<file path="config.mk">
export PLATFORM = asap7
export DESIGN_NAME = atm_account_server
export DESIGN_NICKNAME = d
export VERILOG_FILES = /design/src/rtl/atm_account_server.sv
export SDC_FILE = /design/constraint.sdc
export NUM_CORES = 1
export LEC_CHECK = 0
export ABC_CLOCK_PERIOD_IN_PS = 2500
export BUFFER_PORTS_ARGS = -buffer_cell BUFx2_ASAP7_75t_R
export CAP_MARGIN = 10
export CORE_MARGIN = 1.2
export CORE_UTILIZATION = 53
export CORNER = WC
export DETAILED_ROUTE_END_ITERATION = 10
export GPL_ROUTABILITY_DRIVEN = 0
export MAX_ROUTING_LAYER = M5
export PLACE_DENSITY = 0.72
export RECOVER_POWER = 50
export SLEW_MARGIN = 20
export SYNTH_ARGS = -nofsm -noshare
export SYNTH_HDL_FRONTEND = slang
export SYNTH_SLANG_ARGS = --single-unit
export TNS_END_PERCENT = 30
</file>
<file path="constraint.sdc">
# times in ps, capacitances in fF
create_clock -name clk -period 2500 [get_ports clk]
set_clock_uncertainty 20 [all_clocks]
set_input_delay 125 -clock clk [delete_from_list [all_inputs] [get_ports clk]]
set_output_delay 125 -clock clk [all_outputs]
set_load 5 [all_outputs]
</file>
<file path="src/rtl/atm_account_server.sv">
// Bank-side account server: authenticates ATM requests against a 4-entry account
// table and executes balance/PIN operations atomically, replying over valid/ready.
module atm_account_server #(
    parameter int unsigned         AMT_W     = 6,
    parameter int unsigned         BAL_W     = 8,
    parameter logic [15:0]         ACC_IDS   = 16'h0123,
    parameter logic [15:0]         PINS_INIT = 16'h3210,
    parameter logic [4*BAL_W-1:0]  BAL_INIT  = 32'h32050028,
    parameter int unsigned         MAX_TRIES = 3
) (
    input  logic             clk,
    input  logic             rst,
    input  logic             req_valid,
    output logic             req_ready,
    input  logic [2:0]       req_op,
    input  logic [3:0]       req_acc,
    input  logic [3:0]       req_pin,
    input  logic [3:0]       req_dest,
    input  logic [AMT_W-1:0] req_amount,
    input  logic [3:0]       req_newpin,
    output logic             rsp_valid,
    input  logic             rsp_ready,
    output logic [2:0]       rsp_status,
    output logic [BAL_W-1:0] rsp_balance,
    output logic [3:0]       lock_status
);
    localparam int unsigned NUM_ACC = 4;
    localparam int unsigned IDX_W   = 2;
    localparam int unsigned SUM_W   = BAL_W + 1;
    localparam int unsigned CNT_W   = $clog2(MAX_TRIES + 1);

    localparam logic [2:0] OP_AUTH = 3'd0, OP_WITHDRAW = 3'd1, OP_DEPOSIT = 3'd2,
                           OP_TRANSFER = 3'd3, OP_CHANGE_PIN = 3'd4, OP_BALANCE = 3'd5;
    localparam logic [2:0] ST_OK = 3'd0, ST_NO_ACCOUNT = 3'd1, ST_LOCKED = 3'd2,
                           ST_BAD_PIN = 3'd3, ST_BAD_OP = 3'd4, ST_INSUFFICIENT = 3'd5,
                           ST_OVERFLOW = 3'd6, ST_BAD_DEST = 3'd7;

    typedef enum logic [1:0] {IDLE, LOOKUP, EXEC, RESP} state_e;

    typedef struct packed {
        logic [2:0]       op;
        logic [3:0]       acc;
        logic [3:0]       pin;
        logic [3:0]       dest;
        logic [AMT_W-1:0] amount;
        logic [3:0]       newpin;
    } req_t;

    state_e             state_q, state_d;
    req_t               req_q;
    logic [IDX_W-1:0]   src_idx_q, dst_idx_q, lk_src_idx, lk_dst_idx;
    logic               src_found_q, dst_found_q, lk_src_found, lk_dst_found;
    logic [3:0]         pin_q  [NUM_ACC];
    logic [BAL_W-1:0]   bal_q  [NUM_ACC];
    logic [CNT_W-1:0]   fail_q [NUM_ACC];

    logic [2:0]         ex_status;
    logic [BAL_W-1:0]   src_bal, dst_bal, src_new, dst_new, ex_rsp_bal;
    logic [SUM_W-1:0]   src_sum, dst_sum;
    logic [CNT_W-1:0]   fail_inc;
    logic               src_short, amt_zero;
    logic               ex_wr_src, ex_wr_dst, ex_wr_pin, ex_clr_fail, ex_inc_fail, ex_set_lock;

    // ID -> table index resolution for source and destination
    always_comb begin
        lk_src_idx   = '0;
        lk_dst_idx   = '0;
        lk_src_found = 1'b0;
        lk_dst_found = 1'b0;
        for (int i = 0; i < NUM_ACC; i++) begin
            if (ACC_IDS[4*i +: 4] == req_q.acc) begin
                lk_src_idx   = IDX_W'(i);
                lk_src_found = 1'b1;
            end
            if (ACC_IDS[4*i +: 4] == req_q.dest) begin
                lk_dst_idx   = IDX_W'(i);
                lk_dst_found = 1'b1;
            end
        end
    end

    // Next state plus the prioritized EXEC checks; results commit only in EXEC
    always_comb begin
        state_d     = state_q;
        ex_status   = ST_OK;
        ex_wr_src   = 1'b0;
        ex_wr_dst   = 1'b0;
        ex_wr_pin   = 1'b0;
        ex_clr_fail = 1'b0;
        ex_inc_fail = 1'b0;
        ex_set_lock = 1'b0;
        src_bal     = bal_q[src_idx_q];
        dst_bal     = bal_q[dst_idx_q];
        src_new     = src_bal;
        dst_new     = dst_bal;
        fail_inc    = fail_q[src_idx_q] + CNT_W'(1);
        src_sum     = SUM_W'(src_bal) + SUM_W'(req_q.amount);
        dst_sum     = SUM_W'(dst_bal) + SUM_W'(req_q.amount);
        src_short   = SUM_W'(req_q.amount) > SUM_W'(src_bal);
        amt_zero    = (req_q.amount == '0);

        unique case (state_q)
            IDLE:    if (req_valid && req_ready) state_d = LOOKUP;
            LOOKUP:  state_d = EXEC;
            EXEC:    state_d = RESP;
            RESP:    if (rsp_valid && rsp_ready) state_d = IDLE;
            default: state_d = IDLE;
        endcase

        if (!src_found_q) begin
            ex_status = ST_NO_ACCOUNT;
        end else if (lock_status[src_idx_q]) begin
            ex_status = ST_LOCKED;
        end else if (req_q.pin != pin_q[src_idx_q]) begin
            ex_status   = ST_BAD_PIN;
            ex_inc_fail = 1'b1;
            ex_set_lock = (fail_inc == CNT_W'(MAX_TRIES));
        end else begin
            ex_clr_fail = 1'b1;
            case (req_q.op)
                OP_AUTH, OP_BALANCE: ex_status = ST_OK;
                OP_WITHDRAW: begin
                    if (amt_zero)       ex_status = ST_BAD_OP;
                    else if (src_short) ex_status = ST_INSUFFICIENT;
                    else begin
                        src_new   = src_bal - BAL_W'(req_q.amount);
                        ex_wr_src = 1'b1;
                    end
                end
                OP_DEPOSIT: begin
                    if (amt_zero)             ex_status = ST_BAD_OP;
                    else if (src_sum[BAL_W])  ex_status = ST_OVERFLOW;
                    else begin
                        src_new   = src_sum[BAL_W-1:0];
                        ex_wr_src = 1'b1;
                    end
                end
                OP_TRANSFER: begin
                    if (!dst_found_q || dst_idx_q == src_idx_q) ex_status = ST_BAD_DEST;
                    else if (amt_zero)                           ex_status = ST_BAD_OP;
                    else if (src_short)                          ex_status = ST_INSUFFICIENT;
                    else if (dst_sum[BAL_W])                     ex_status = ST_OVERFLOW;
                    else begin
                        src_new   = src_bal - BAL_W'(req_q.amount);
                        dst_new   = dst_sum[BAL_W-1:0];
                        ex_wr_src = 1'b1;
                        ex_wr_dst = 1'b1;
                    end
                end
                OP_CHANGE_PIN: ex_wr_pin = 1'b1;
                default:       ex_status = ST_BAD_OP;
            endcase
        end

        ex_rsp_bal = src_found_q ? src_new : '0;
    end

    always_ff @(posedge clk or posedge rst) begin
        if (rst) begin
            state_q     <= IDLE;
            req_ready   <= 1'b1;
            rsp_valid   <= 1'b0;
            rsp_status  <= '0;
            rsp_balance <= '0;
            lock_status <= '0;
            req_q       <= '0;
            src_idx_q   <= '0;
            dst_idx_q   <= '0;
            src_found_q <= 1'b0;
            dst_found_q <= 1'b0;
            for (int i = 0; i < NUM_ACC; i++) begin
                pin_q[i]  <= PINS_INIT[4*i +: 4];
                bal_q[i]  <= BAL_INIT[BAL_W*i +: BAL_W];
                fail_q[i] <= '0;
            end
        end else begin
            state_q   <= state_d;
            req_ready <= (state_d == IDLE);
            rsp_valid <= (state_d == RESP);
            if (state_q == IDLE && req_valid && req_ready) begin
                req_q.op     <= req_op;
                req_q.acc    <= req_acc;
                req_q.pin    <= req_pin;
                req_q.dest   <= req_dest;
                req_q.amount <= req_amount;
                req_q.newpin <= req_newpin;
            end
            if (state_q == LOOKUP) begin
                src_idx_q   <= lk_src_idx;
                dst_idx_q   <= lk_dst_idx;
                src_found_q <= lk_src_found;
                dst_found_q <= lk_dst_found;
            end
            if (state_q == EXEC) begin
                rsp_status  <= ex_status;
                rsp_balance <= ex_rsp_bal;
                if (ex_wr_src)   bal_q[src_idx_q]       <= src_new;
                if (ex_wr_dst)   bal_q[dst_idx_q]       <= dst_new;
                if (ex_wr_pin)   pin_q[src_idx_q]       <= req_q.newpin;
                if (ex_clr_fail) fail_q[src_idx_q]      <= '0;
                if (ex_inc_fail) fail_q[src_idx_q]      <= fail_inc;
                if (ex_set_lock) lock_status[src_idx_q] <= 1'b1;
            end
        end
    end
endmodule

</file>
==> flow_summary.rst, run 1 <==
.. list-table::
   :header-rows: 1

   * - Metric
     - Value
   * - Worst hold slack
     - 29.3 ps
   * - I/O pin total
     - 46
   * - Via count of the first global-routing pass
     - 7250
   * - Clock buffers created by TritonCTS
     - 9
   * - Post-DR wirelength/cell
     - 2.47 um
   * - Worst Path Required
     - 2548 ps
   * - Total power consumption of the routed design
     - 0.238 mW
   * - Seq. cell area
     - 40.2 sq um
   * - Detail Placement HPWL
     - 1880 um
   * - Die area
     - 279 sq um
   * - Category of the most critical setup path
     - flop to flop
   * - Number of nets in the final layout
     - around 960
   * - Die X-Extent
     - approximately 17 um
   * - CTS hold repair buffers
     - 0
   * - Via density per instance
     - 7.91
   * - Max frequency
     - roughly 950 MHz
   * - Wire length reported by the detailed router
     - 2540 um
   * - Fraction of layout cells with a size suffix above 1
     - 29.8%
   * - Outcome
     - complete, but fails checks
   * - Main flop type after synthesis
     - DFFASRHQNx1
   * - CTS Sinks
     - 106
   * - Number of standard cells after synthesis
     - 798
   * - Pin count of the biggest net entering global routing
     - just under 60
   * - Timing endpoint of the critical path
     - bal_q[13]
   * - First-pass GRT wire length
     - 3900 um
   * - DIE HEIGHT
     - 16.7 um
   * - Startpoint kind of the worst setup timing path
     - flop
   * - Cell type contributing the most total cell area after synthesis
     - DFFASRHQNx1
   * - Post-synthesis instance area
     - between 100 and 150 sq um
   * - Synth top area cells
     - DFFASRHQNx1 37%, NAND2x1 7.1%, OA21x2 5.7%
   * - Number of flip-flops and latches in the synthesized netlist
     - 106
   * - Standard cell area after detailed placement
     - 115 sq um
   * - Count of instances resized after the clock tree is built
     - 0
   * - Slew HR
     - -106%
   * - Critical Path, Cell by Cell
     - BUFx3 > BUFx12f > BUFx12f > NAND2x1 > OA211x2 > AO21x1 > XNOR2x2 > AND4x2 > AO211x2 > AND5x2 > AND3x1 > OAI21x1 > AO22x1 > AOI21x1
   * - R2R Path End
     - bal_q[13]
   * - Violations in the final reports
     - slew limit
   * - Core footprint
     - roughly 200 sq um
   * - Post-layout min period
     - 1049 ps
   * - Total number of vias
     - slightly above 8000
   * - Proportion of synthesized flip-flops having asynchronous set or reset
     - 100%
   * - Clock latency on the worst-skew pair
     - 102 ps
   * - Area used by multi-input combinational logic
     - 58.9 sq um
   * - CP max stage cell
     - DFFASRHQNx1
   * - Clock tree buffer depth
     - 2
   * - Global route total overflow
     - 0
   * - Most instantiated library cell after synthesis
     - DFFASRHQNx1
   * - Area Overhead vs Synth
     - 8.52%
   * - Initial cell density of the core
     - a little over half
   * - Clk Tree Root Cell
     - BUFx4
   * - Final Max Tran Viols
     - 109
   * - Startpoint of the worst setup timing path
     - src_idx_q[0]
   * - Worst vdd rail ir drop
     - roughly 0.75 mV
   * - Clock tree from TritonCTS
     - built
   * - Pwr per Cell Area
     - between 2000 and 2500 nW/um^2
   * - N_diodes
     - 0
   * - Worst Reg-to-Reg Cells
     - 14
   * - Count of antenna-violating nets left after detailed routing
     - 0
   * - Reg2reg setup slack
     - 1451 ps
   * - Hold crit path type
     - input port to flop
   * - Reported leakage power
     - 1250 nW
   * - Arrival time at the worst endpoint
     - 1097 ps
   * - Fillers
     - 1092
   * - Leading cell types by count after synthesis
     - 106 x DFFASRHQNx1, 89 x INVx1, 88 x NAND2x1
   * - Final sum of negative setup slack
     - 0 ps
   * - Post-synthesis sequential area ratio
     - roughly 37%
   * - Final hold vios
     - 0
   * - Number of distinct library cell variants in the gate-level netlist after synthesis
     - 45
   * - H-tree levels
     - 3
   * - Core Rows
     - 52
   * - Synth top area share
     - between 30% and 40%
   * - Startpoint of the most critical register-to-register path
     - src_idx_q[0]
   * - Setup fix buffers added after clock tree synthesis
     - 0
   * - Number of maximum-capacitance violations
     - 0
   * - 1st-iter DRT viols
     - approximately 290
   * - Category of the worst setup path capture point
     - flop
   * - Slowest Stage Delay on Critical Path
     - 173 ps
   * - Count of yosys warnings during synthesis
     - 1
   * - Synthesized area per cell
     - 0.136 sq um
   * - Fin area
     - between 100 and 150 sq um
   * - Number of DRC violations after detailed routing
     - 0
   * - Final setup violation count
     - 0
   * - RSZ-0062 raised after global routing
     - false
   * - DR pass1 iterations
     - 4
   * - Top fanout value on the critical path
     - 25
   * - Port Buffers
     - 45
   * - Clock slew at reported path FFs
     - 48 ps
   * - Slew @ Worst Pin
     - 660 ps
   * - Cell mode on critical path
     - BUFx12f
   * - Overall fraction of global-route tracks in use
     - between 10% and 20%
   * - Period Utilization, post-route
     - 41.9%
-- worst min path at each step --
stage | start | to | slack (ps) | cells past startpoint
5_1_grt | req_op[1] | req_q[23] | 21 | 2
6_report | req_op[1] | req_q[23] | 29 | 2
4_1_cts | req_acc[2] | req_q[20] | 26 | 2
3_3_place_gp | lock_status[3] | lock_status[3] | 61 | 1
3_5_place_dp | lock_status[0] | lock_status[0] | 61 | 1
2_1_floorplan | lock_status[3] | lock_status[3] | 58 | 1
-- per-stage QoR --
stage	worst slack, ps	std cells	util (%)
floorplan	1585	903	-
global placement	1470	1007	57.6
detailed placement	1453	1007	57.6
CTS	1444	1021	58.4
global route	1429	1027	58.9
finish	1451	1027	58.9
-- state kept, by name, summed over array words and instances (netlist names) --
register / count
dst_found_q: 1
src_idx_q: 2
rsp_status: 3
state_q: 2
dst_idx_q: 2
fail_q: 8
req_ready: 1
lock_status: 4
src_found_q: 1
rsp_balance: 8
bal_q: 32
req_q: 25
pin_q: 16
rsp_valid: 1
-- cell families after synthesis --
| family | Yosys count | share of synthesized area (%) |
|---|---|---|
| AOI/OAI and AO/OA | 271 | 29.2 |
| DFF | 106 | 37.1 |
| buffers and inverters | 144 | 8.44 |
| and+or+nand+nor | 244 | 20.4 |
| adders and majority gates | 15 | 2.22 |
| xor gates and xnor gates | 17 | 2.52 |
| other | 1 | 0.0404 |
-- area by class of cell --
class	instances	share of cell area, %
multi-input combinational	547	50.1
sequential	106	34.2
timing repair buffer	60	4.40
tie	106	3.95
inverter	90	3.36
tap	104	2.58
clock buffer	9	0.782
clock inverter	5	0.596
-- layout by cell type (no fill, tap or decap), drive strengths merged, types with 4 or more instances in the layout --
cell type,instances
AND2,37
AND3,39
AND4,10
AO21,46
AO22,17
AO221,17
AO222,5
AO32,25
AOI21,21
AOI22,10
BUF,69
DFFASRHQN,106
FA,6
INV,94
MAJ,9
NAND2,88
NOR2,27
OA21,61
OA211,40
OA22,4
OAI21,16
OR2,13
OR3,17
OR4,6
TIEHI,106
XNOR2,12
XOR2,5
-- where the power goes --
part / internal, mW / switching [mW] / leakage, nW
registers: 0.0484 / 0.0147 / 227
logic: 0.0738 / 0.0800 / 997
clock network: 0.00611 / 0.0133 / 23.1
-- metal layers --
metal  track usage, %  wire, um  up-vias
M1                  -         -     2943
M2               26.2       919     4511
M3               22.1      1240      607
M4               3.03       307       60
M5               2.53        72        0
M6                  -         0        0
M7                  -         0        -
-- critical path: cells and delay by family, from the launching register on --
family | cells | cell delay (ps)
simple gates | 4 | 253
buf+inv | 3 | 161
compound gates | 6 | 323
flops | 1 | 173
xor+xnor | 1 | 61
Note: power is estimated with default switching activity, not from simulation.
==> inputs of run 2 (changes only) <==
Settings changed: ABC_CLOCK_PERIOD_IN_PS 2500 to 860, PLACE_DENSITY 0.72 to 0.75.
Clock period 2500 ps to 860 ps, I/O delays scaled along.
==> flow_summary.rst, run 2 (synthesized netlist as in run 1, its figures left out) <==
.. list-table::
   :header-rows: 1

   * - Metric
     - Value
   * - RSZ-0062 raised after global routing
     - true
   * - DIE HEIGHT
     - 16.7 um
   * - Pin count of the biggest net entering global routing
     - 56
   * - Top fanout value on the critical path
     - 5
   * - Core Rows
     - 52
   * - Worst Path Required
     - 938 ps
   * - Post-layout min period
     - 867 ps
   * - Die area
     - 279 sq um
   * - Max FFs per register
     - 32
   * - Wire length reported by the detailed router
     - 2690 um
   * - Clock Power Share
     - 9.1%
   * - Final Max Tran Viols
     - 109
   * - Max frequency
     - 1150 MHz
   * - Clock tree buffer depth
     - 2
   * - DR WL M4
     - 315 um
   * - Placed instance count
     - 1057
   * - Number of DRC violations after detailed routing
     - 0
   * - Setup WS post-layout
     - -6.71 ps
   * - Final standard cell count with taps included and fillers excluded
     - 1157
   * - Total number of vias
     - 8906
   * - Seq. cell area
     - 40.2 sq um
   * - I/O pin total
     - 46
   * - Period Utilization, post-route
     - 101%
   * - Fraction of power spent switching nets
     - 44.5%
   * - Power share of the combinational group
     - 67.1%
   * - Final setup violation count
     - 4
   * - Fin area
     - 127 sq um
   * - Port Buffers
     - 45
   * - Highest-count cells in the layout ignoring fill and taps
     - 177 x BUFx2, 106 x DFFASRHQNx1, 106 x TIEHIx1
   * - 1st-iter DRT viols
     - 212
   * - P_sw
     - approximately 0.33 mW
   * - Startpoint kind of the worst setup timing path
     - flop
   * - Area Overhead vs Synth
     - 17.6%
   * - H-tree levels
     - 3
   * - Via count of the first global-routing pass
     - 7824
   * - First-pass GRT wire length
     - 4100 um
   * - Global route total overflow
     - 0
   * - Fillers
     - 1029
   * - Largest reg by FF count
     - bal_q
   * - Cell internal pwr
     - between 0.4 and 0.5 mW
   * - Hold crit path type
     - input port to flop
   * - Largest registers
     - bal_q: 32 flops, req_q: 25 flops, pin_q: 16 flops
   * - Post-DR wirelength/cell
     - 2.32 um
   * - Arrival time at the worst endpoint
     - 945 ps
   * - Standard cell area after detailed placement
     - 119 sq um
   * - Slew HR
     - -141%
   * - Clock tree from TritonCTS
     - built
   * - Most common cell after layout, fill and taps aside
     - BUFx2
   * - Violations in the final reports
     - capacitance limit, slew limit, setup timing
   * - DR pass1 iterations
     - 4
   * - Worst vdd rail ir drop
     - approximately 2.4 mV
   * - Number of maximum-capacitance violations
     - 1
   * - Finished Core Util
     - between 60% and 70%
   * - Clk Tree Root Cell
     - BUFx4
   * - Category of the worst setup path capture point
     - flop
   * - M3 wire len
     - 1360 um
   * - Category of the most critical setup path
     - flop to flop
   * - Fraction of layout cells with a size suffix above 1
     - 39.1%
   * - Reported leakage power
     - 1410 nW
   * - Clock buffers created by TritonCTS
     - 9
   * - Via density per instance
     - 7.70
   * - Detail Placement HPWL
     - 1990 um
   * - Clock latency on the worst-skew pair
     - 102 ps
   * - Slew @ Worst Pin
     - slightly below 800 ps
   * - Number of nets in the final layout
     - between 1000 and 1500
   * - Sequential power share
     - 23.8%
   * - Core footprint
     - 199 sq um
   * - Overall fraction of global-route tracks in use
     - between 10% and 20%
   * - Final hold vios
     - 0
   * - Area used by multi-input combinational logic
     - 59.3 sq um
   * - N_diodes
     - 0
   * - Clock slew at reported path FFs
     - 50 ps
   * - Count of antenna-violating nets left after detailed routing
     - 0
   * - CTS Sinks
     - 106
   * - Outcome
     - complete, but fails checks
   * - Initial cell density of the core
     - 54.3%
   * - Die X-Extent
     - 16.7 um
   * - Wl on M2
     - roughly 950 um
   * - Pwr per Cell Area
     - 5810 nW/um^2
[run 2: per-layer routing]
layer  GRT usage, %  part of all wire, %  vias up
M3             24.1                   51      697
M5             2.28                  2.2        0
M2             27.2                   35     4926
M6                -                    0        0
M4             2.46                   12       81
M1                -                    -     3202
M7                -                    0        -
[run 2: cell type report]
class                      count  share of cell area (%)
clock buffer                  11                    1.04
clock inverter                 5                   0.573
inverter                      90                    3.11
multi-input combinational    547                    46.5
sequential                   106                    31.6
tap                          104                    2.38
tie                          106                    3.64
timing repair buffer         188                    11.1
[run 2: worst paths after layout]
check,start,end,slack (ps),depth (start not counted)
setup reg to reg,src_idx_q[0],bal_q[24],-7,19
hold reg to reg,lock_status[3],lock_status[3],61,1
setup / recovery,src_idx_q[0],bal_q[24],-7,19
min in group asynchronous,rst,req_q[12],170,4
hold / removal,rsp_ready,rsp_valid,13,5
max in group asynchronous,rst,bal_q[1],170,5
[run 2: through the flow]
stage | power, mW | TNS [ps] | hold slack (ps) | setup WS (ps)
after global placement | 0.643 | -19.2 | 60.8 | -5.06
after floorplan | 0.584 | -319 | 37.8 | -39.5
final | 0.740 | -25.5 | 12.6 | -6.71
after detailed placement | 0.647 | -57.1 | 61.4 | -14.5
after CTS | 0.729 | 0 | 0.0145 | 0.602
after global routing | 0.763 | -183 | 11.0 | -27.7
[run 2: critical path, cell delays in order (launching register included)]
cell,delay [ps]
DFFASRHQNx1,111
BUFx3,42
BUFx6f,30
NAND2x1,14
OA211x2,42
AO21x1,32
MAJx2,42
MAJx2,36
MAJx2,35
AO21x1,28
OAI21x1,22
FAx1,55
AND2x2,58
NAND2x2,18
AND2x4,34
OA21x2,36
AO32x1,45
OR4x1,54
AO32x1,58
AO221x1,50
[run 2: power by group through the flow]
| stage | clock network [mW] | registers [mW] | logic [mW] |
|---|---|---|---|
| finish | 0.0673 | 0.176 | 0.496 |
| CTS | 0.0673 | 0.175 | 0.487 |
| floorplan | 0 | 0.171 | 0.413 |
| global route | 0.0709 | 0.179 | 0.513 |
| global placement | 0 | 0.178 | 0.465 |
| detailed placement | 0 | 0.179 | 0.468 |
[run 2: what timing repair did]
item	in CTS	in global routing
endpoints found under the hold margin	81	5
hold buffers	74	5
setup buffers	4	2
endpoints found under the setup margin	8	21
gates resized for setup	2	5
pin swaps	2	11
==> inputs of run 3 (changes only) <==
==> constraint.sdc (replaced) <==
# times in ps, capacitances in fF
create_clock -name clk -period 860 [get_ports clk]
set_clock_uncertainty 20 [all_clocks]
set_input_delay 215 -clock clk [delete_from_list [all_inputs] [get_ports clk]]
set_output_delay 215 -clock clk [all_outputs]
set_load 5 [all_outputs]
==> flow_summary.rst, run 3 (synthesized netlist as in run 1, its figures left out) <==
.. list-table::
   :header-rows: 1

   * - Metric
     - Value
   * - Arrival time at the worst endpoint
     - around 960 ps
   * - N_diodes
     - 0
   * - Pwr per Cell Area
     - between 5000 and 6000 nW/um^2
   * - Clock slew at reported path FFs
     - approximately 50 ps
   * - Worst setup slack after placement
     - -31.4 ps
   * - Clock tree from TritonCTS
     - built
   * - Worst Path Required
     - approximately 940 ps
   * - Top fanout value on the critical path
     - 8
   * - Category of the most critical setup path
     - flop to flop
   * - Slew HR
     - -127%
   * - 1st-iter DRT viols
     - 315
   * - Clock Power Share
     - 8.8%
   * - CTS Sinks
     - 106
   * - Worst hold slack
     - 59.7 ps
   * - Clock latency on the worst-skew pair
     - 102 ps
   * - Total number of vias
     - between 8000 and 9000
   * - Number of DRC violations after detailed routing
     - 0
   * - Final setup violation count
     - 12
   * - Violations in the final reports
     - capacitance limit, slew limit, setup timing
   * - Sequential power share
     - 24.3%
   * - Wire length reported by the detailed router
     - 2600 um
   * - Clock tree buffer depth
     - 2
   * - Fraction of layout cells with a size suffix above 1
     - 34.8%
   * - Overall fraction of global-route tracks in use
     - 14.5%
   * - H-tree levels
     - 3
   * - Final sum of negative setup slack
     - -176 ps
   * - Highest routed metal layer
     - M5
   * - Area Overhead vs Synth
     - 13.2%
   * - Final Max Tran Viols
     - 51
   * - Slew @ Worst Pin
     - about 730 ps
   * - Port Buffers
     - 45
   * - Period Utilization, post-route
     - 103%
   * - Count of antenna-violating nets left after detailed routing
     - 0
   * - Largest reg by FF count
     - bal_q
   * - DIE HEIGHT
     - 16.7 um
   * - Post-layout min period
     - a little under 900 ps
   * - DR WL M4
     - 331 um
   * - Clock buffers created by TritonCTS
     - 9
   * - I/O pin total
     - 46
   * - Max frequency
     - between 1000 and 1500 MHz
   * - Setup WS post-layout
     - -24.7 ps
   * - Reported leakage power
     - 1370 nW
   * - Core Rows
     - 52
   * - Power share of the combinational group
     - 66.8%
   * - Hold crit path type
     - flop to flop
   * - Global route total overflow
     - 0
   * - Cell internal pwr
     - 0.400 mW
   * - Wl on M2
     - 912 um
   * - Highest-count cells in the layout ignoring fill and taps
     - 106 x DFFASRHQNx1, 106 x TIEHIx1, 96 x BUFx2
   * - Die X-Extent
     - 16.7 um
   * - RSZ-0062 raised after global routing
     - true
   * - Core footprint
     - 199 sq um
   * - Post-DR wirelength/cell
     - 2.40 um
   * - Finished Core Util
     - 61.5%
   * - P_sw
     - 0.324 mW
   * - CTS hold repair buffers
     - 0
   * - Fraction of power spent switching nets
     - 44.6%
   * - Outcome
     - complete, but fails checks
   * - Number of nets in the final layout
     - just over 1000
   * - Final hold vios
     - 0
   * - Pin count of the biggest net entering global routing
     - 51
   * - First-pass GRT wire length
     - 4000 um
   * - Fillers
     - 1111
   * - Reg2reg setup slack
     - -25 ps
   * - Clk Tree Root Cell
     - BUFx4
   * - Via density per instance
     - 7.86
   * - DR pass1 iterations
     - 4
   * - M3 wire len
     - 1310 um
   * - Via count of the first global-routing pass
     - 7447
   * - Initial cell density of the core
     - 54.3%
   * - Max FFs per register
     - 32
   * - Number of maximum-capacitance violations
     - 1
   * - Detail Placement HPWL
     - 1980 um
   * - Startpoint kind of the worst setup timing path
     - flop
   * - Worst vdd rail ir drop
     - between 2 and 2.5 mV
   * - Die area
     - ~280 sq um
   * - Category of the worst setup path capture point
     - flop
   * - Largest registers
     - bal_q: 32 flops, req_q: 25 flops, pin_q: 16 flops
==> run 3: cell count changes in the layout (fill, tap and decap cells not counted), moves of 2 or more <==
| cell | change |
|---|---|
| INVx3 | +3 |
| BUFx2 | -81 |
| INVx6 | -2 |
| BUFx10 | -2 |
| BUFx6f | +8 |
| INVx4 | -2 |
| BUFx4f | +3 |
==> run 3: final cells by class <==
type                       instances  area, sq um  area share (%)
clock inverter                     5        0.642           0.523
multi-input combinational        547         59.3            48.4
tap                              104         3.03            2.47
inverter                          90         3.97            3.24
clock buffer                      11         1.27            1.03
timing repair buffer             116         9.54            7.78
sequential                       106         40.2            32.8
tie                              106         4.64            3.78
==> run 3: power groups by stage <==
| stage | Clock, mW | Combinational [mW] | Sequential (mW) |
|---|---|---|---|
| after floorplan | 0 | 0.413 | 0.170 |
| after global placement | 0 | 0.465 | 0.179 |
| after detailed placement | 0 | 0.467 | 0.179 |
| after CTS | 0.0641 | 0.470 | 0.176 |
| after global routing | 0.0673 | 0.504 | 0.179 |
| final | 0.0640 | 0.485 | 0.177 |
==> run 3: per-stage QoR <==
step | power [mW] | instance area [sq um] | std cells
6_report | 0.726 | 123 | 1085
5_1_grt | 0.750 | 123 | 1085
4_1_cts | 0.710 | 121 | 1072
3_5_place_dp | 0.646 | 119 | 1054
3_3_place_gp | 0.643 | 119 | 1054
2_1_floorplan | 0.583 | 113 | 903
==> run 3: worst max-delay path, cell delays in order (launching register included) <==
cell and delay, ps:
DFFASRHQNx1 102, BUFx6f 40, NAND2x2 14, OA211x2 53, AO21x2 43, AND2x4 30
MAJx2 41, MAJx2 43, MAJx2 43, AO21x1 37, OAI21x1 18, FAx1 46
AND3x2 48, AND2x4 32, OA22x2 39, OA21x2 36, OR4x1 68, AO32x1 68
AO221x1 55
==> run 3: worst paths after layout <==
kind	cells after the start	from	end
worst max-delay path	18	src_idx_q[0]	bal_q[0]
worst min-delay path	1	lock_status[3]	lock_status[3]
worst max register to register	18	src_idx_q[0]	bal_q[0]
worst min register to register	1	lock_status[3]	lock_status[3]
max in group asynchronous	3	rst	pin_q[8]
min in group asynchronous	2	rst	req_q[10]
==> run 3: timing repair <==
action                     4_1_cts  5_1_grt
setup endpoints to repair       12       26
setup buffers                    2       11
gates resized for setup          2       10
pin swaps                        5       13
==> run 3: routing by layer <==
| layer | vias up | track usage (%) |
|---|---|---|
| M5 | 0 | 1.88 |
| M3 | 724 | 23.2 |
| M4 | 63 | 2.71 |
| M1 | 3057 | - |
| M2 | 4684 | 26.5 |
| M6 | 0 | - |
| M7 | - | - |
